This run uses the IHP SG13G2 PDK with a modified .lib file. The gates' delay, capacitance and power values were changed, so the results differ from those of the original IHP SG13G2. The other PDK files (.lef, .gds, wire RC) are unchanged.

`src/rtl/rca_seq_ctrl.sv`:
```
// Add/subtract sequencer that drives one shared external 4-bit ripple-carry adder.
// It processes one nibble per clock, LSB first, and carries between nibbles in carry_r.
module rca_seq_ctrl #(
  parameter int NIBBLES = 4
) (
  input  logic                   clk,
  input  logic                   rst_n,
  input  logic                   start,
  input  logic                   op_sub,
  input  logic [4*NIBBLES-1:0]   a,
  input  logic [4*NIBBLES-1:0]   b,
  output logic                   busy,
  output logic                   done,
  output logic [4*NIBBLES-1:0]   result,
  output logic                   cout,
  output logic                   ovf,
  output logic [3:0]             rca_a,
  output logic [3:0]             rca_b,
  output logic                   rca_cin,
  input  logic [3:0]             rca_s,
  input  logic                   rca_cout
);

  localparam int W  = 4 * NIBBLES;
  localparam int KW = (NIBBLES > 1) ? $clog2(NIBBLES) : 1;
  localparam logic [KW-1:0] K_LAST = KW'(NIBBLES - 1);

  typedef enum logic [1:0] {
    IDLE = 2'd0,
    RUN  = 2'd1,
    DONE = 2'd2
  } state_t;

  state_t          state, state_nx;
  logic [W-1:0]    a_r, b_r, result_r;
  logic            carry_r, cout_r, ovf_r;
  logic [KW-1:0]   k;
  logic [KW+1:0]   base;
  logic            accept;

  assign base   = {k, 2'b00};
  assign result = result_r;
  assign cout   = cout_r;
  assign ovf    = ovf_r;

  always_ff @(posedge clk or negedge rst_n) begin
    if (!rst_n) state <= IDLE;
    else        state <= state_nx;
  end

  always_comb begin
    state_nx = state;
    accept   = 1'b0;
    busy     = 1'b0;
    done     = 1'b0;
    rca_a    = 4'd0;
    rca_b    = 4'd0;
    rca_cin  = 1'b0;
    case (state)
      IDLE: begin
        if (start) begin
          accept   = 1'b1;
          state_nx = RUN;
        end
      end
      RUN: begin
        busy    = 1'b1;
        rca_a   = a_r[base +: 4];
        rca_b   = b_r[base +: 4];
        rca_cin = carry_r;
        if (k == K_LAST) state_nx = DONE;
      end
      DONE: begin
        busy     = 1'b1;
        done     = 1'b1;
        state_nx = IDLE;
      end
      default: state_nx = IDLE;
    endcase
  end

  // Subtraction is a + ~b + 1: b is inverted on capture and the +1 enters as the initial carry.
  always_ff @(posedge clk or negedge rst_n) begin
    if (!rst_n) begin
      a_r      <= '0;
      b_r      <= '0;
      result_r <= '0;
      carry_r  <= 1'b0;
      cout_r   <= 1'b0;
      ovf_r    <= 1'b0;
      k        <= '0;
    end else if (accept) begin
      a_r      <= a;
      b_r      <= op_sub ? ~b : b;
      carry_r  <= op_sub;
      k        <= '0;
      result_r <= '0;
      cout_r   <= 1'b0;
      ovf_r    <= 1'b0;
    end else if (state == RUN) begin
      result_r[base +: 4] <= rca_s;
      carry_r             <= rca_cout;
      k                   <= k + 1'b1;
      if (k == K_LAST) begin
        // The top result bit is still arriving from the adder on this edge, so take it from rca_s.
        cout_r <= rca_cout;
        ovf_r  <= (a_r[W-1] == b_r[W-1]) && (rca_s[3] != a_r[W-1]);
        k      <= '0;
      end
    end
  end

endmodule

```
`config.mk`:
```
export PLATFORM = ihp-sg13g2
export DESIGN_NAME = rca_seq_ctrl
export DESIGN_NICKNAME = d
export VERILOG_FILES = /design/src/rtl/rca_seq_ctrl.sv
export SDC_FILE = /design/constraint.sdc
export NUM_CORES = 1
export LEC_CHECK = 0
export BUFFER_PORTS_ARGS = -buffer_cell sg13g2_buf_2
export CORE_ASPECT_RATIO = 0.8
export CORE_MARGIN = 24
export CORE_UTILIZATION = 49
export CTS_CLUSTER_SIZE = 4
export DETAILED_ROUTE_END_ITERATION = 7
export LIB_FILES = /design/modified/sg13g2_stdcell_typ_1p20V_25C.lib
export PLACE_DENSITY = 0.87
export RECOVER_POWER = 100
export SLEW_MARGIN = 10
export SYNTH_ARGS = -nofsm -noshare
export SYNTH_HDL_FRONTEND = slang
export SYNTH_SLANG_ARGS = --single-unit
```
`constraint.sdc`:
```
create_clock -name clk -period 0.9 [get_ports clk]
set_clock_uncertainty 0.2 [all_clocks]
set_input_delay 0.09 -clock clk [delete_from_list [all_inputs] [get_ports clk]]
set_output_delay 0.09 -clock clk [all_outputs]
set_load 0.02 [all_outputs]
```
`ihp-sg13g2_excerpts/config.mk`:
```
# Some lines of ihp-sg13g2/config.mk
# The design's config.mk overrides what is set with ?=.
export DONT_USE_CELLS += \
sg13g2_lgcp_1 \
sg13g2_sighold \
sg13g2_slgcp_1 \
sg13g2_dfrbp_2
export MIN_ROUTING_LAYER    ?= Metal2
export MAX_ROUTING_LAYER    ?= Metal5
```
`ihp-sg13g2_excerpts/tech.lef`:
```
# Some lines of ihp-sg13g2/lef/sg13g2_tech.lef
LAYER Metal2
  TYPE ROUTING ;
  DIRECTION VERTICAL ;
  PITCH 0.48 ;
  WIDTH 0.20 ;
END Metal2
LAYER Metal3
  TYPE ROUTING ;
  DIRECTION HORIZONTAL ;
  PITCH 0.42 ;
  WIDTH 0.20 ;
END Metal3
LAYER Metal4
  TYPE ROUTING ;
  DIRECTION VERTICAL ;
  PITCH 0.48 ;
  WIDTH 0.20 ;
END Metal4
LAYER Metal5
  TYPE ROUTING ;
  DIRECTION HORIZONTAL ;
  PITCH 0.42 ;
  WIDTH 0.20 ;
END Metal5
# Some lines of ihp-sg13g2/lef/sg13g2_stdcell.lef
SITE CoreSite
  CLASS CORE ;
  SIZE 0.48 BY 3.78 ;
END CoreSite
```
`ihp-sg13g2_excerpts/setRC.tcl`:
```
# Some lines of ihp-sg13g2/setRC.tcl
# kohm/um and pF/um, for estimates until the routed wires are extracted.
set_layer_rc -layer Metal2 -resistance 2.53519E-03 -capacitance 1.69121E-04
set_layer_rc -layer Metal3 -resistance 1.54329E-03 -capacitance 1.82832E-04
set_layer_rc -layer Metal4 -resistance 6.31424E-04 -capacitance 1.66454E-04
set_layer_rc -layer Metal5 -resistance 6.84051E-04 -capacitance 8.57431E-05
set_wire_rc -signal -resistance 2.07259E-03 -capacitance 1.73072E-04
set_wire_rc -clock -resistance 2.48603E-03 -capacitance 1.44812E-04
```
`ihp-sg13g2_excerpts/modified/cells.lib`:
```
/* Modified .lib (not the original IHP SG13G2 values) */
/* An excerpt, not the whole library; the values are the modified ones that the flow read. It holds,
   for a selection of cell families, the type with the most total area after synthesis of run 1.
   Some cells of the worst setup path after synthesis of run 1 are included. Some of that path's
   arcs have their delay table, with only the index points near the path's slews and loads. Of an
   arc's conditions, only those that set its delay on the path are kept. The other tables are
   samples, cut to their first index points. Other cells, attributes and tables are omitted. */
/* /design/modified/sg13g2_stdcell_typ_1p20V_25C.lib (modified) */
library (sg13g2_stdcell_typ_1p20V_25C) {
  delay_model : table_lookup;
  capacitive_load_unit (1,pf);
  leakage_power_unit : "1pW";
  time_unit : "1ns";
  voltage_unit : "1V";
  nom_voltage : 1.2;
  power_lut_template (POWER_7x7ds1) {
    variable_1 : input_transition_time;
    variable_2 : total_output_net_capacitance;
  }
  lu_table_template (TIMING_DELAY_7x7ds1) {
    variable_1 : input_net_transition;
    variable_2 : total_output_net_capacitance;
  }
  power_lut_template (passive_POWER_7x1ds1) {
    variable_1 : input_transition_time;
  }
  cell (sg13g2_a21oi_1) {
    area : 9.072;
    cell_leakage_power : 204.914;
    pin (Y) {
      direction : "output";
      function : "!((A1*A2)+B1)";
      timing () {
        related_pin : "A1";
        timing_sense : negative_unate;
        timing_type : combinational;
        cell_rise (TIMING_DELAY_7x7ds1) {
          index_1 ("0.0186, 0.0966, 0.174");
          index_2 ("0.001, 0.0234, 0.039");
          values ( \
            "0.0478484, 0.182277, 0.274111", \
            "0.0741008, 0.215385, 0.307651", \
            "0.0884713, 0.243221, 0.336661" \
          );
        }
      }
    }
    pin (A1) {
      direction : "input";
      capacitance : 0.00382768;
    }
    pin (A2) {
      direction : "input";
      capacitance : 0.00387285;
    }
    pin (B1) {
      direction : "input";
      capacitance : 0.00365543;
    }
  }
  cell (sg13g2_and2_1) {
    area : 9.072;
    cell_leakage_power : 145.867;
    pin (X) {
      direction : "output";
      function : "(A*B)";
      timing () {
        related_pin : "A";
        timing_sense : positive_unate;
        timing_type : combinational;
        cell_rise (TIMING_DELAY_7x7ds1) {
          index_1 ("0.0186, 0.0966, 0.174");
          index_2 ("0.001, 0.0234, 0.039");
          values ( \
            "0.0735902, 0.149941, 0.198451", \
            "0.109321, 0.186752, 0.235178", \
            "0.132768, 0.211116, 0.259793" \
          );
        }
      }
    }
    pin (A) {
      direction : "input";
      capacitance : 0.00358501;
    }
    pin (B) {
      direction : "input";
      capacitance : 0.00357593;
    }
  }
  cell (sg13g2_buf_8) {
    area : 23.5872;
    cell_leakage_power : 1281.48;
    pin (X) {
      direction : "output";
      function : "A";
      timing () {
        related_pin : "A";
        timing_sense : positive_unate;
        timing_type : combinational;
        cell_rise (TIMING_DELAY_7x7ds1) {
          index_1 ("0.0966, 0.174, 0.3294, 0.6408");
          index_2 ("0.001, 0.1872");
          values ( \
            "0.0861842, 0.154279", \
            "0.108814, 0.178716", \
            "0.141536, 0.215544", \
            "0.186653, 0.269452" \
          );
        }
      }
    }
    pin (A) {
      direction : "input";
      capacitance : 0.00865144;
    }
  }
  cell (sg13g2_dfrbpq_1) {
    area : 48.9888;
    cell_leakage_power : 872.982;
    pin (Q) {
      direction : "output";
      function : "IQ";
      timing () {
        related_pin : "CLK";
        timing_sense : non_unate;
        timing_type : rising_edge;
        cell_fall (TIMING_DELAY_7x7ds1) {
          index_1 ("0.0186, 0.0966");
          index_2 ("0.001, 0.0234, 0.039");
          values ( \
            "0.0941138, 0.127562, 0.148676", \
            "0.117055, 0.15058, 0.171778" \
          );
        }
      }
    }
    pin (CLK) {
      direction : "input";
      capacitance : 0.00271429;
      internal_power () {
        rise_power (passive_POWER_7x1ds1) {
          index_1 ("0.0186, 0.0966");
          values ( \
            "0.00883744, 0.0085284" \
          );
        }
      }
    }
    pin (D) {
      direction : "input";
      capacitance : 0.00139123;
    }
    pin (RESET_B) {
      direction : "input";
      capacitance : 0.00498493;
    }
    ff (IQ,IQN) {
      clear : "RESET_B'";
      clocked_on : "CLK";
      next_state : "D";
    }
  }
  cell (sg13g2_inv_1) {
    area : 5.4432;
    cell_leakage_power : 123.486;
    pin (Y) {
      direction : "output";
      function : "!(A)";
      timing () {
        related_pin : "A";
        timing_sense : negative_unate;
        timing_type : combinational;
        cell_rise (TIMING_DELAY_7x7ds1) {
          index_1 ("0.0186, 0.0966");
          index_2 ("0.001, 0.0234, 0.039");
          values ( \
            "0.0172743, 0.0713134, 0.107635", \
            "0.0334601, 0.106998, 0.144767" \
          );
        }
      }
    }
    pin (A) {
      direction : "input";
      capacitance : 0.0041578;
    }
  }
  cell (sg13g2_mux2_1) {
    area : 18.144;
    cell_leakage_power : 344.875;
    pin (X) {
      direction : "output";
      function : "(!S*A0)+(S*A1)";
      timing () {
        related_pin : "S";
        timing_sense : negative_unate;
        timing_type : combinational;
        when : "(A0 * !A1)";
        cell_fall (TIMING_DELAY_7x7ds1) {
          index_1 ("0.0186, 0.0966");
          index_2 ("0.001, 0.0234");
          values ( \
            "0.098411, 0.145326", \
            "0.122114, 0.168978" \
          );
        }
      }
      internal_power () {
        related_pin : "S";
        rise_power (POWER_7x7ds1) {
          index_1 ("0.0186, 0.0966, 0.174");
          index_2 ("0.001, 0.0234");
          values ( \
            "0.00771525, 0.00803876", \
            "0.00763762, 0.00794472", \
            "0.0076111, 0.00785802" \
          );
        }
      }
    }
    pin (A0) {
      direction : "input";
      capacitance : 0.00350349;
    }
    pin (A1) {
      direction : "input";
      capacitance : 0.00363461;
    }
    pin (S) {
      direction : "input";
      capacitance : 0.00636339;
    }
  }
  cell (sg13g2_nand2b_2) {
    area : 14.5152;
    pin (Y) {
      direction : "output";
      function : "!(!A_N*B)";
      timing () {
        related_pin : "A_N";
        timing_sense : positive_unate;
        timing_type : combinational;
        cell_fall (TIMING_DELAY_7x7ds1) {
          index_1 ("0.0186, 0.0966");
          index_2 ("0.001, 0.0468");
          values ( \
            "0.0656866, 0.146822", \
            "0.0954619, 0.176772" \
          );
        }
      }
    }
    pin (A_N) {
      direction : "input";
      capacitance : 0.00222168;
    }
    pin (B) {
      direction : "input";
      capacitance : 0.00567182;
    }
  }
  cell (sg13g2_nand3_1) {
    area : 9.072;
    cell_leakage_power : 141.239;
    pin (Y) {
      direction : "output";
      function : "!(A*B*C)";
    }
    pin (A) {
      direction : "input";
      capacitance : 0.00290857;
    }
    pin (B) {
      direction : "input";
      capacitance : 0.00303958;
    }
    pin (C) {
      direction : "input";
      capacitance : 0.00300896;
    }
  }
  cell (sg13g2_nor2_2) {
    area : 10.8864;
    pin (Y) {
      direction : "output";
      function : "!(A+B)";
      timing () {
        related_pin : "B";
        timing_sense : negative_unate;
        timing_type : combinational;
        cell_rise (TIMING_DELAY_7x7ds1) {
          index_1 ("0.0186, 0.0966");
          index_2 ("0.0234, 0.039, 0.0648, 0.108");
          values ( \
            "0.110242, 0.160922, 0.243935, 0.382488", \
            "0.147899, 0.199717, 0.283311, 0.422257" \
          );
        }
      }
    }
    pin (A) {
      direction : "input";
      capacitance : 0.00858891;
    }
    pin (B) {
      direction : "input";
      capacitance : 0.00829439;
    }
  }
  cell (sg13g2_nor2b_1) {
    area : 9.072;
    cell_leakage_power : 227.952;
    pin (Y) {
      direction : "output";
      function : "!(A+!B_N)";
    }
    pin (A) {
      direction : "input";
      capacitance : 0.00432675;
    }
    pin (B_N) {
      direction : "input";
      capacitance : 0.00335358;
    }
  }
  cell (sg13g2_o21ai_1) {
    area : 9.072;
    cell_leakage_power : 148.169;
    pin (Y) {
      direction : "output";
      function : "!((A1+A2)*B1)";
      timing () {
        related_pin : "A1";
        timing_sense : negative_unate;
        timing_type : combinational;
        cell_rise (TIMING_DELAY_7x7ds1) {
          index_1 ("0.0186, 0.0966, 0.174");
          index_2 ("0.001, 0.0234");
          values ( \
            "0.0574837, 0.192319", \
            "0.0819995, 0.220188", \
            "0.0979402, 0.244038" \
          );
        }
      }
      internal_power () {
        related_pin : "B1";
        rise_power (POWER_7x7ds1) {
          index_1 ("0.0186, 0.0966, 0.174");
          index_2 ("0.001, 0.0234, 0.039");
          values ( \
            "0.00100116, 0.00130476, 0.00130026", \
            "0.000910496, 0.00116523, 0.00118827", \
            "0.000998151, 0.00107972, 0.00116032" \
          );
        }
      }
    }
    pin (A1) {
      direction : "input";
      capacitance : 0.00330412;
    }
    pin (A2) {
      direction : "input";
      capacitance : 0.00327379;
    }
    pin (B1) {
      direction : "input";
      capacitance : 0.00314544;
    }
  }
  cell (sg13g2_or2_1) {
    area : 9.072;
    cell_leakage_power : 244.726;
    pin (X) {
      direction : "output";
      function : "(A+B)";
      timing () {
        related_pin : "A";
        timing_sense : positive_unate;
        timing_type : combinational;
        cell_rise (TIMING_DELAY_7x7ds1) {
          index_1 ("0.0186, 0.0966, 0.174");
          index_2 ("0.001, 0.0234");
          values ( \
            "0.0434024, 0.0942026", \
            "0.0720184, 0.123222", \
            "0.0904727, 0.142345" \
          );
        }
      }
    }
    pin (A) {
      direction : "input";
      capacitance : 0.00360437;
    }
    pin (B) {
      direction : "input";
      capacitance : 0.0033538;
    }
  }
  cell (sg13g2_xor2_1) {
    area : 14.5152;
    cell_leakage_power : 258.744;
    pin (X) {
      direction : "output";
      function : "(A^B)";
      timing () {
        related_pin : "A";
        timing_sense : non_unate;
        timing_type : combinational;
        cell_rise (TIMING_DELAY_7x7ds1) {
          index_1 ("0.0186, 0.0966");
          index_2 ("0.001, 0.0234");
          values ( \
            "0.0399338, 0.129654", \
            "0.0593909, 0.152162" \
          );
        }
      }
    }
    pin (A) {
      direction : "input";
      capacitance : 0.00654961;
    }
    pin (B) {
      direction : "input";
      capacitance : 0.0058546;
    }
  }
}
```
The following results are with the modified .lib, not the original.
The excerpt's cells in the synthesized netlist of run 1
Instances and area: dfrbpq_1 (count 55, total area 2694.4 um2); mux2_1 (count 33, total area 598.8 um2); o21ai_1 (count 27, total area 244.9 um2); xor2_1 (count 16, total area 232.2 um2); a21oi_1 (count 13, total area 117.9 um2); buf_8 (count 5, total area 117.9 um2); nand3_1 (count 11, total area 99.8 um2); and2_1 (count 10, total area 90.7 um2); inv_1 (count 7, total area 38.1 um2); nor2b_1 (count 4, total area 36.3 um2); or2_1 (count 2, total area 18.1 um2); nand2b_2 (count 1, total area 14.5 um2); nor2_2 (count 1, total area 10.9 um2); other types (14) (count 40, total area 629.5 um2); total (count 225, total area 4944.2 um2).

Slew, load and delay along the worst setup path after synthesis of run 1
Ideal clock, no wire load.

Kind: reg2reg. Clock arrival at the launching flip-flop: 0.0000 ns.

Arc by arc: dfrbpq_1 (arc CLK -> Q, edges rise -> fall, slew at the input 0.0000 ns, output load 0.0146 pF, arc delay 0.1089 ns, arrival at the output 0.1089 ns); nand2b_2 (arc A_N -> Y, edges fall -> fall, slew at the input 0.0326 ns, output load 0.0266 pF, arc delay 0.1164 ns, arrival at the output 0.2254 ns); nor2_2 (arc B -> Y, edges fall -> rise, slew at the input 0.0714 ns, output load 0.0480 pF, arc delay 0.2163 ns, arrival at the output 0.4417 ns); buf_8 (arc A -> X, edges rise -> rise, slew at the input 0.2375 ns, output load 0.0642 pF, arc delay 0.1465 ns, arrival at the output 0.5882 ns); mux2_1 (arc S -> X, edges rise -> fall, slew at the input 0.0490 ns, output load 0.0014 pF, arc delay 0.1085 ns, arrival at the output 0.6967 ns).

Arrival time: 0.6967 ns. Required time: 0.6277 ns. Slack: -0.0690 ns.

The following results are with the modified .lib, not the original.
==> key figures, run 1 <==
Synth
  • Library cell occupying the most area in the post-synthesis netlist: dfrbpq_1
  • Share of the synthesized area in the top cell type: 0.545
  • Count of distinct cell types in the synthesized netlist: 27
  • Register bit total from synthesis: 55
  • Post-synth net total: 266
  • Top-count cell post-synth: dfrbpq_1
  • Dominant combinational cell family by area after synthesis: multiplexers
  • Fraction of the yosys area taken by sequential cells: 0.545
  • Most instantiated cells after synthesis: dfrbpq_1, mux2_1, o21ai_1
  • Multiplexer share of the synthesized area: 0.191
  • Synth Warn #: 1
  • Cell area after synthesis: 4940 µm²
  • Compound-gate portion of the synthesized area: 0.0804
  • Xor and xnor area share after synthesis: 0.0470
  • Most frequently used flop master after synthesis: dfrbpq_1
  • Syn Area/Cell: 22.0 µm²
  • Post-synthesis cell count: 225
  • Largest cells by area after synthesis: dfrbpq_1, mux2_1, mux4_1
  • Simple-gate share of the synthesized area: 0.0851

Route
  • Sum of Metal4 wire segment lengths after detailed routing: 1420 µm
  • Amount of wire on Metal3 after detailed routing: 5110 µm
  • First-pass detailed-route iteration total: 4
  • Violation count after the first detailed-routing iteration: 262
  • Remaining number of nets flagged by the antenna check after routing: 0
  • Total Wirelength: 13500 µm
  • Detailed-routing wirelength on Metal2: 6930 µm
  • Via count: 2540
  • Vias per std cell: 6.50
  • Drc violations: 0
  • WL per Instance: 34.6 µm

CTS
  • Worst-skew pair later-pin latency: 0.22 ns
  • Number of buffers created by CTS: 9
  • Clock tree root buffer cell: buf_4
  • TritonCTS clock tree: done
  • Maximum root-to-sink buffer count: 2
  • Clock-pin slew reported for the worst setup and hold paths after clock tree synthesis: 0.05 ns
  • Clock sinks: 55
  • Number of H-tree levels: 3

Critical path
  • Launching element type of the critical path: flop
  • Maximum net fanout on the critical path: 6
  • Endpoint arrival time on the critical path: 0.85 ns
  • Required time of the worst setup path: 0.61 ns
  • Critical-path top delay cell: nor2b_2
  • Worst reg2reg setup slack: -0.19 ns
  • Kind of capture point of the worst setup path: output pin
  • Category of the critical setup timing path: reg2out
  • Largest stage delay on the critical path: 0.17 ns
  • Series of cell instances along the critical path: nor2b_2 > buf_8 > and2_1 > buf_2
  • Worst R2R Path Depth: 6

STA
  • Measured slew at the worst slew-check pin: 0.209 ns
  • Pins over their fanout limit: 0
  • Final worst-path cycle share: 1.26
  • RSZ-0062 raised after global routing: yes
  • Setup-failing EPs final: 89
  • Timing-limited maximum frequency: 879 MHz
  • Final setup slack of the worst path: -0.237 ns
  • Worst hold slack: 0.00469 ns
  • Final hold vios: 0
  • Setup tns final: -11.63 ns
  • Worst max-slew margin expressed relative to the limit: 0.917
  • Final max-slew violation count: 0
  • Post-route minimum period: 1.14 ns

Global route
  • Largest net degree at the start of global routing: 9
  • Wire length of the first global-routing pass: 18000 µm
  • Remaining global-route overflow: 0
  • Gr usage total: 0.0734
  • Vias in the first global route: 2479
  • Number of antenna violations at the first check in global routing: 0

Pwr
  • Total net switching power: 3.43 mW
  • Standby leakage power: 350 nW
  • Fraction of power consumed by the clock network: 0.094
  • Share of total power in combinational logic: 0.480
  • Net Sw Frac: 0.330
  • Sequential group share of total power: 0.426
  • VDD IR max: 23.3 mV
  • Total power: 10.4 mW
  • Internal power component: 6.98 mW
  • Areal power density over the cells: 1440 nW/µm²

Worst hold path
  • Class of the tightest hold or removal check: reg2reg
  • Hold Path Depth: 1

Placed design
  • Post-DP HPWL: 8220 µm
  • Number of buffers inserted by port buffering: 69
  • Placer's final routability congestion estimate: 0.512
  • Post-Place Cells: 325

Floorplan
  • Starting density of the core: 0.508
  • Tap Cells: 0
  • Core area: 9720 µm²
  • I/O Pins: 70
  • Floorplan die width: 160 µm
  • Num rows: 23
  • Total die area: 22100 µm²
  • Y dimension of the die: 138 µm

Layout
  • Filler instances: 354
  • Count of antenna diodes in the layout: 0
  • Post-layout net count: 427
  • Relative area change from synthesis to final layout: 46.1%
  • Final standard cell utilization of the core: 0.743
  • Count of non-filler cells in the finished layout: 391
  • Share of post-route cells with drive strength above 1: 0.299

Outcome
  • Status: finished with violations
  • Violated checks: negative setup slack

Flow run
  • Max cap viols: 0
==> cell usage in the layout, fill, tap and decap left out, drive strengths merged <==
cell type    count
a21o             1
a21oi           13
a22oi            2
and2            10
buf            142
dfrbpq          55
dlygate4sd2      1
dlygate4sd3     39
inv              7
mux2            35
mux4             8
nand2            2
nand2b           4
nand3           11
nand3b           1
nand4            4
nor2             5
nor2b            5
nor4             1
o21ai           27
or2              2
xor2            16
==> worst max-delay path: cells and delay by family, from the launching register on <==
kind / cells / cell delay (ns)
AND/OR/NAND/NOR: 2 / 0.29
buffers and inverters: 2 / 0.21
flip-flops: 1 / 0.12
==> registers in the layout, indices dropped and copies added (netlist names) <==
signal	cells
a_r	16
b_r	16
result	16
k	2
state	2
carry_r	1
cout	1
ovf	1
==> metrics by stage <==
stage / instance area (µm²) / setup WS [ns]
after CTS: 6950 / -0.205
final: 7220 / -0.237
after global routing: 7220 / -0.298
after global placement: 5900 / -0.0228
after detailed placement: 5900 / -0.0591
after floorplan: 4960 / -0.0636
==> layer usage <==
layer   part of all wire  track usage
Metal2              0.51        0.203
Metal3              0.38       0.0984
Metal5            0.0050            0
Metal4              0.10      0.00545
==> layout make-up <==
type | count | area (µm²) | area share
clock buffers | 16 | 183 | 0.0254
inverters | 7 | 38.1 | 0.00528
multi-input cells | 147 | 2050 | 0.283
flip-flops and latches | 55 | 2700 | 0.374
repair buffers | 166 | 2260 | 0.312
==> cells by family after synthesis <==
family                    after synthesis
AOI/OAI and AO/OA                      43
xor gates and xnor gates               16
buffers and inverters                  23
DFF                                    55
muxes                                  43
and+or+nand+nor                        45
==> power by group through the flow <==
stage | Clock [mW] | Combinational (mW) | Sequential [mW]
2_1_floorplan | 0 | 2.35 | 4.40
3_3_place_gp | 0 | 3.60 | 4.37
3_5_place_dp | 0 | 3.71 | 4.42
4_1_cts | 0.965 | 4.22 | 4.39
5_1_grt | 1.09 | 5.29 | 4.53
6_report | 0.977 | 4.99 | 4.44
==> what timing repair did <==
action | in CTS | in global routing
pin swaps | 6 | 8
setup buffers | 6 | 5
hold endpoints to repair | 64 | 0
endpoints found under the setup margin | 55 | 65
hold buffers | 40 | 0
gates resized for setup | 20 | 35
==> worst paths after layout <==
path | startpoint | endpoint
min in group asynchronous | rst_n | b_r[11]
worst min register to register | a_r[1] | a_r[1]
worst max register to register | k[1] | result[9]
worst min-delay path | a_r[1] | a_r[1]
worst max-delay path | state[0] | rca_b[3]
max in group asynchronous | rst_n | b_r[10]
No activity file was read; power rests on OpenSTA's default activity.
==> inputs of run 2 (changes only) <==
--- a/config.mk
+++ b/config.mk
@@ -11,6 +11,7 @@
 export CORE_UTILIZATION = 49
 export CTS_CLUSTER_SIZE = 4
 export DETAILED_ROUTE_END_ITERATION = 7
+export GPL_TIMING_DRIVEN = 0
 export LIB_FILES = /design/modified/sg13g2_stdcell_typ_1p20V_25C.lib
 export PLACE_DENSITY = 0.87
 export RECOVER_POWER = 100
The following results are with the modified .lib, not the original.
==> run 2 against run 1 <==
  * The run ends with negative hold slack, negative setup slack unresolved
  * Non-clock buffer count up 5
  * Sequential power is essentially flat
  * Hold slack worse by 0.042 ns
  * Count of clock-buffer cells in the layout is the same
  * Utilization grew 5.3 points
  * Power is 10% higher
  * Register-to-register slack improved by 0.04 ns
  * Global-route usage rose by 1.0 points
  * Final cell count increased by 1.3%
  * Combinational power is 21% higher
  * Sequential cell count did not move
  * Via count is 2.5% higher
  * Critical path type unchanged
  * Largest power group unchanged
  * Highest routed layer unchanged
==> key figures, run 2 (synthesis gave the netlist of run 1 again) <==
Outcome
  • Status: finished with violations
  • Violated checks: negative hold slack, negative setup slack

STA
  • Post-route minimum period: 1.14 ns (+0.00753 ns)
  • Final hold vios: 7 (+7)
  • Worst max-slew margin expressed relative to the limit: 0.907 (-0.00967)
  • Timing-limited maximum frequency: 874 MHz (-0.66%)
  • Measured slew at the worst slew-check pin: 0.234 ns (+0.0242 ns)
  • Pins over their fanout limit: 0 (unchanged)
  • RSZ-0062 raised after global routing: yes
  • Setup-failing EPs final: 65 (-27%)
  • Final max-slew violation count: 0 (unchanged)
  • Worst hold slack: -0.0376 ns (-0.0423 ns)
  • Final worst-path cycle share: 1.27 (+0.00837)
  • Final setup slack of the worst path: -0.245 ns (-0.00753 ns)

Layout
  • Share of post-route cells with drive strength above 1: 0.336 (+0.0366)
  • Leading cell types in the layout, fill and taps excluded: buf_2, dfrbpq_1, buf_1, dlygate4sd3_1, mux2_1
  • Leading cell type in the layout, fill and taps excluded: buf_2
  • Post-layout net count: 432 (+1.2%)
  • Count of antenna diodes in the layout: 0 (unchanged)
  • Combined flip-flop and latch cell area: 2700 µm² (about the same)
  • Area of combinational cells with multiple inputs: 2090 µm² (+2.3%)
  • Filler instances: 305 (-14%)
  • Relative area change from synthesis to final layout: 56.6%

Floorplan
  • Num rows: 23 (unchanged)
  • I/O Pins: 70 (unchanged)
  • Starting density of the core: 0.508 (unchanged)
  • Floorplan die width: 160 µm (unchanged)
  • Core area: 9720 µm² (unchanged)
  • Total die area: 22100 µm² (unchanged)
  • Y dimension of the die: 138 µm (unchanged)
  • Tap Cells: 0 (unchanged)

Worst hold path
  • Class of the tightest hold or removal check: in2reg
  • Endpoint of the worst hold path: b_r[12]
  • Worst Hold Launch: op_sub
  • Hold Path Depth: 3 (+2)

Critical path
  • Kind of capture point of the worst setup path: output pin
  • Dominant delay contributor by cell family on the critical path: buffers and inverters
  • Category of the critical setup timing path: reg2out
  • Required time of the worst setup path: 0.61 ns (about the same)
  • Endpoint arrival time on the critical path: 0.85 ns (about the same)
  • Worst R2R Path Depth: 8 (+2)
  • Critical-path top delay cell: dfrbpq_2
  • Cell type with the highest occurrence count on the critical path: buf_8
  • Largest stage delay on the critical path: 0.13 ns (-0.04 ns)
  • Worst reg2reg setup slack: -0.15 ns (+0.04 ns)
  • Series of cell instances along the critical path: nor2b_2 > buf_2 > buf_8 > and2_1 > buf_8
  • Critical R2R Capture: a_r[12]
  • Launching element type of the critical path: flop
  • Buffering stage count on the worst path with inverters included: 3 (+1)
  • Maximum net fanout on the critical path: 8 (+2)
  • CP startpoint: state[0]
  • Critical register-to-register path startpoint: state[0]

CTS
  • Clock tree root buffer cell: buf_4
  • Number of H-tree levels: 3 (unchanged)
  • Worst-skew pair later-pin latency: 0.22 ns (about the same)
  • Number of buffers created by CTS: 9 (unchanged)
  • Clock sinks: 55 (unchanged)
  • Quantity of hold-fixing buffers added after cts: 38 (-5.0%)
  • TritonCTS clock tree: done
  • Clock-pin slew reported for the worst setup and hold paths after clock tree synthesis: 0.05 ns (about the same)
  • Maximum root-to-sink buffer count: 2 (unchanged)

Placed design
  • Placer's final routability congestion estimate: 0.509 (-0.62%)
  • Worst slack at placement: -0.481 ns (-0.422 ns)
  • Post-DP HPWL: 8240 µm (+0.25%)
  • Number of buffers inserted by port buffering: 68 (-1.4%)

Global route
  • Vias in the first global route: 2702 (+9.0%)
  • Wire length of the first global-routing pass: 20400 µm (+13%)
  • Gr usage total: 0.0835 (+0.0101)
  • Remaining global-route overflow: 0 (unchanged)
  • Largest net degree at the start of global routing: 9 (unchanged)
  • Number of antenna violations at the first check in global routing: 0 (unchanged)

Route
  • Max layer used: Metal5
  • Total Wirelength: 14400 µm (+6.6%)
  • Violation count after the first detailed-routing iteration: 267 (+1.9%)
  • Amount of wire on Metal3 after detailed routing: 5820 µm (+14%)
  • Detailed-routing wirelength on Metal2: 6970 µm (+0.66%)
  • Via count: 2604 (+2.5%)
  • Vias per std cell: 6.58 (+1.2%)
  • First-pass detailed-route iteration total: 4 (unchanged)
  • Sum of Metal4 wire segment lengths after detailed routing: 1570 µm (+11%)
  • WL per Instance: 36.4 µm (+5.2%)
  • Drc violations: 0 (unchanged)
  • Remaining number of nets flagged by the antenna check after routing: 0 (unchanged)

Pwr
  • Areal power density over the cells: 1480 nW/µm² (+2.7%)
  • VDD IR max: 15.0 mV (-35%)
  • Standby leakage power: 345 nW (-1.5%)

Flow run
  • Max cap viols: 0 (unchanged)
[run 2: changes by cell type in the layout (fill, tap and decap cells not counted), moves of 2 or more]
| cell | change |
|---|---|
| and2_2 | -3 |
| nor2b_1 | -2 |
| buf_2 | -4 |
| a21oi_2 | +5 |
| and2_1 | +3 |
| a21oi_1 | -5 |
| buf_16 | +12 |
| nor2b_2 | +2 |
[run 2: stage by stage]
step	power, mW	cells	area (µm²)	setup TNS (ns)	utilization
floorplan	6.75	225	4960	-1.91	-
global placement	7.75	293	5580	-13.27	0.574
detailed placement	8.01	317	5750	-22.67	0.592
CTS	10.7	392	7550	-6.18	0.776
global route	12.0	396	7740	-10.94	0.796
finish	11.5	396	7740	-8.72	0.796
[run 2: routing by layer]
metal | global-route usage | vias to the layer above
Metal1 | - | 1188
Metal2 | 0.213 | 1256
Metal3 | 0.118 | 158
Metal4 | 0.0152 | 2
Metal5 | 0 | -
[run 2: what timing repair did]
item / 4_1_cts / 5_1_grt
resized for setup: 96 / 19
hold endpoints to repair: 51 / 7
setup buffers: 25 / 6
setup endpoints to repair: 66 / 66
pin swaps: 28 / 12
[run 2: worst min-delay path: stages]
cell and delay (ns):
buf_2 0.13, xor2_1 0.06, mux2_1 0.07
[run 2: area by class of cell]
cell class,count,area share
sequential,55,0.349
buffer,12,0.0429
inverter,7,0.00492
clock buffer,16,0.0237
timing repair buffer,159,0.309
multi-input combinational,147,0.270
[run 2: how the worst max path moves through the flow]
stage                to  slack [ns]  cells past startpoint
3_5_place_dp    a_r[12]       -0.48                      6
5_1_grt        rca_b[1]       -0.31                      5
3_3_place_gp     a_r[9]       -0.20                      5
4_1_cts        rca_b[2]       -0.21                      5
2_1_floorplan   b_r[14]       -0.06                      4
6_report       rca_b[1]       -0.24                      5
[run 2: report_power, final]
group / switching (mW) / internal [mW]
Sequential: 0.528 / 3.90
Combinational: 2.64 / 3.40
Clock: 0.554 / 0.438
Total: 3.72 / 7.74
==> inputs of run 3 (changes only) <==
--- a/config.mk
+++ b/config.mk
@@ -5,7 +5,7 @@
 export SDC_FILE = /design/constraint.sdc
 export NUM_CORES = 1
 export LEC_CHECK = 0
-export BUFFER_PORTS_ARGS = -buffer_cell sg13g2_buf_2
+export BUFFER_PORTS_ARGS = -buffer_cell sg13g2_buf_1
 export CORE_ASPECT_RATIO = 0.8
 export CORE_MARGIN = 24
 export CORE_UTILIZATION = 49
The following results are with the modified .lib, not the original.
==> run 3 against run 2 <==
  * The flow still finishes with violations (negative hold slack, negative setup slack)
  * Sequential share of layout area rose by 0.17 points
  * Register-to-register slack got worse by 0.05 ns
  * Via count increased by 1.7%
  * Routed wire length is 1.7% lower
  * Global-route usage is essentially flat
  * Utilization decreased by 0.39 points
  * Fmax down 1.0%
  * Sequential power is essentially flat
  * Critical path type unchanged
==> key figures, run 3 (synthesis gave the netlist of run 1 again) <==
Route
  • Remaining number of nets flagged by the antenna check after routing: 0 (unchanged)
  • Amount of wire on Metal3 after detailed routing: 5530 µm (-5.0%)
  • First-pass detailed-route iteration total: 4 (unchanged)
  • Via count: 2647 (+1.7%)
  • Detailed-routing wirelength on Metal2: 7300 µm (+4.7%)
  • Violation count after the first detailed-routing iteration: 303 (+13%)
  • Drc violations: 0 (unchanged)
  • WL per Instance: 35.1 µm (-3.4%)
  • Vias per std cell: 6.57 (-0.11%)
  • Total Wirelength: 14200 µm (-1.7%)
  • Sum of Metal4 wire segment lengths after detailed routing: 1280 µm (-18%)

STA
  • Pins over their fanout limit: 0 (unchanged)
  • Final max-slew violation count: 0 (unchanged)
  • Setup-failing EPs final: 65 (unchanged)
  • Measured slew at the worst slew-check pin: 0.235 ns (+0.00195 ns)
  • Timing-limited maximum frequency: 865 MHz (-1.0%)
  • Final worst-path cycle share: 1.28 (+0.0130)
  • RSZ-0062 raised after global routing: yes
  • Post-route minimum period: 1.16 ns (+0.0117 ns)
  • Worst max-slew margin expressed relative to the limit: 0.906 (about the same)
  • Final setup slack of the worst path: -0.256 ns (-0.0117 ns)
  • Worst hold slack: -0.0434 ns (-0.00577 ns)
  • Final hold vios: 7 (unchanged)

Pwr
  • Standby leakage power: 344 nW (-0.35%)
  • Areal power density over the cells: 1500 nW/µm² (+1.5%)
  • VDD IR max: 19.3 mV (+28%)

Global route
  • Largest net degree at the start of global routing: 9 (unchanged)
  • GR Metal4 Demand/Resource: 0.00990 (-0.00525)
  • Top Usage Layer GRT: Metal2
  • Metal2 track demand over resource: 0.222 (+0.00889)
  • Gr usage total: 0.0838 (+0.000310)
  • Vias in the first global route: 2701 (-0.037%)
  • Metal3 track demand over resource in global routing: 0.117 (-0.00172)
  • Wire length of the first global-routing pass: 20600 µm (+0.81%)
  • Number of antenna violations at the first check in global routing: 0 (unchanged)
  • Remaining global-route overflow: 0 (unchanged)

CTS
  • Number of buffers created by CTS: 9 (unchanged)
  • Clock tree root buffer cell: buf_4
  • Clock-pin slew reported for the worst setup and hold paths after clock tree synthesis: 0.05 ns (about the same)
  • TritonCTS clock tree: done
  • Clock sinks: 55 (unchanged)
  • Quantity of hold-fixing buffers added after cts: 38 (unchanged)
  • Worst-skew pair later-pin latency: 0.22 ns (about the same)
  • Number of H-tree levels: 3 (unchanged)
  • Maximum root-to-sink buffer count: 2 (unchanged)

Floorplan
  • Tap Cells: 0 (unchanged)
  • Core area: 9720 µm² (unchanged)
  • Starting density of the core: 0.508 (unchanged)
  • Floorplan die width: 160 µm (unchanged)
  • Num rows: 23 (unchanged)
  • Total die area: 22100 µm² (unchanged)
  • I/O Pins: 70 (unchanged)
  • Y dimension of the die: 138 µm (unchanged)

Critical path
  • Maximum net fanout on the critical path: 8 (unchanged)
  • Endpoint arrival time on the critical path: 0.87 ns (+0.02 ns)
  • Launching element type of the critical path: flop
  • Kind of capture point of the worst setup path: output pin
  • Category of the critical setup timing path: reg2out
  • Required time of the worst setup path: 0.61 ns (about the same)

Layout
  • Count of antenna diodes in the layout: 0 (unchanged)
  • Leading cell types in the layout, fill and taps excluded: buf_1, dfrbpq_1, dlygate4sd3_1, mux2_1, o21ai_1
  • Leading cell type in the layout, fill and taps excluded: buf_1
  • Share of post-route cells with drive strength above 1: 0.238 (-0.0976)
  • Relative area change from synthesis to final layout: 55.8%
  • Post-layout net count: 439 (+1.6%)

Outcome
  • Violated checks: negative hold slack, negative setup slack
  • Status: finished with violations

Placed design
  • Number of buffers inserted by port buffering: 68 (unchanged)
  • Post-DP HPWL: 8230 µm (-0.16%)
  • Placer's final routability congestion estimate: 0.508 (-0.29%)
  • Worst slack at placement: -0.541 ns (-0.0595 ns)

Worst hold path
  • Class of the tightest hold or removal check: in2reg

Flow run
  • Max cap viols: 0 (unchanged)
==> run 3: routing by layer <==
| layer | part of all wire | vias to the layer above |
|---|---|---|
| Metal1 | - | 1204 |
| Metal2 | 0.52 | 1254 |
| Metal5 | 0.0030 | - |
| Metal3 | 0.39 | 184 |
| Metal4 | 0.091 | 5 |
==> run 3: worst paths after layout <==
kind / start / to / slack, ns / cells past startpoint
setup reg to reg: state[0] / a_r[13] / -0.20 / 8
hold / removal: op_sub / b_r[13] / -0.04 / 3
min in group asynchronous: rst_n / b_r[6] / 0.04 / 2
hold reg to reg: a_r[1] / a_r[1] / 0.01 / 1
setup / recovery: state[0] / rca_cin / -0.26 / 5
max in group asynchronous: rst_n / a_r[1] / 0.20 / 3
==> run 3: report_power, final <==
part           internal, mW  switching [mW]
Clock                 0.438           0.551
Sequential             3.90           0.505
Combinational          3.51            2.67
==> run 3: what timing repair did <==
item | in CTS | in global routing
resized for setup | 107 | 33
pin swaps | 36 | 12
setup buffers | 30 | 13
setup endpoints to repair | 66 | 66
hold endpoints to repair | 51 | 7
==> run 3: stage by stage <==
step | TNS [ns] | util | instances | cell area, µm² | total power, mW
after floorplan | -1.91 | - | 225 | 4960 | 6.75
after global placement | -44.48 | 0.561 | 293 | 5450 | 7.61
after detailed placement | -24.25 | 0.578 | 316 | 5620 | 7.87
after CTS | -8.03 | 0.761 | 396 | 7400 | 10.7
after global routing | -12.72 | 0.792 | 403 | 7700 | 12.0
final | -10.49 | 0.792 | 403 | 7700 | 11.6
==> run 3: cell type report <==
| cell class | count | area, µm² |
|---|---|---|
| multi-input combinational | 147 | 2080 |
| timing repair buffer | 166 | 2390 |
| sequential | 55 | 2700 |
| inverter | 7 | 38.1 |
| fill | 302 | 2020 |
| clock buffer | 16 | 183 |
| buffer | 12 | 310 |
==> run 3: critical path, stage by stage, from the launching register on <==
cell	delay, ns
dfrbpq_2	0.12
nor2b_2	0.15
buf_8	0.10
buf_16	0.07
and2_2	0.12
buf_8	0.08
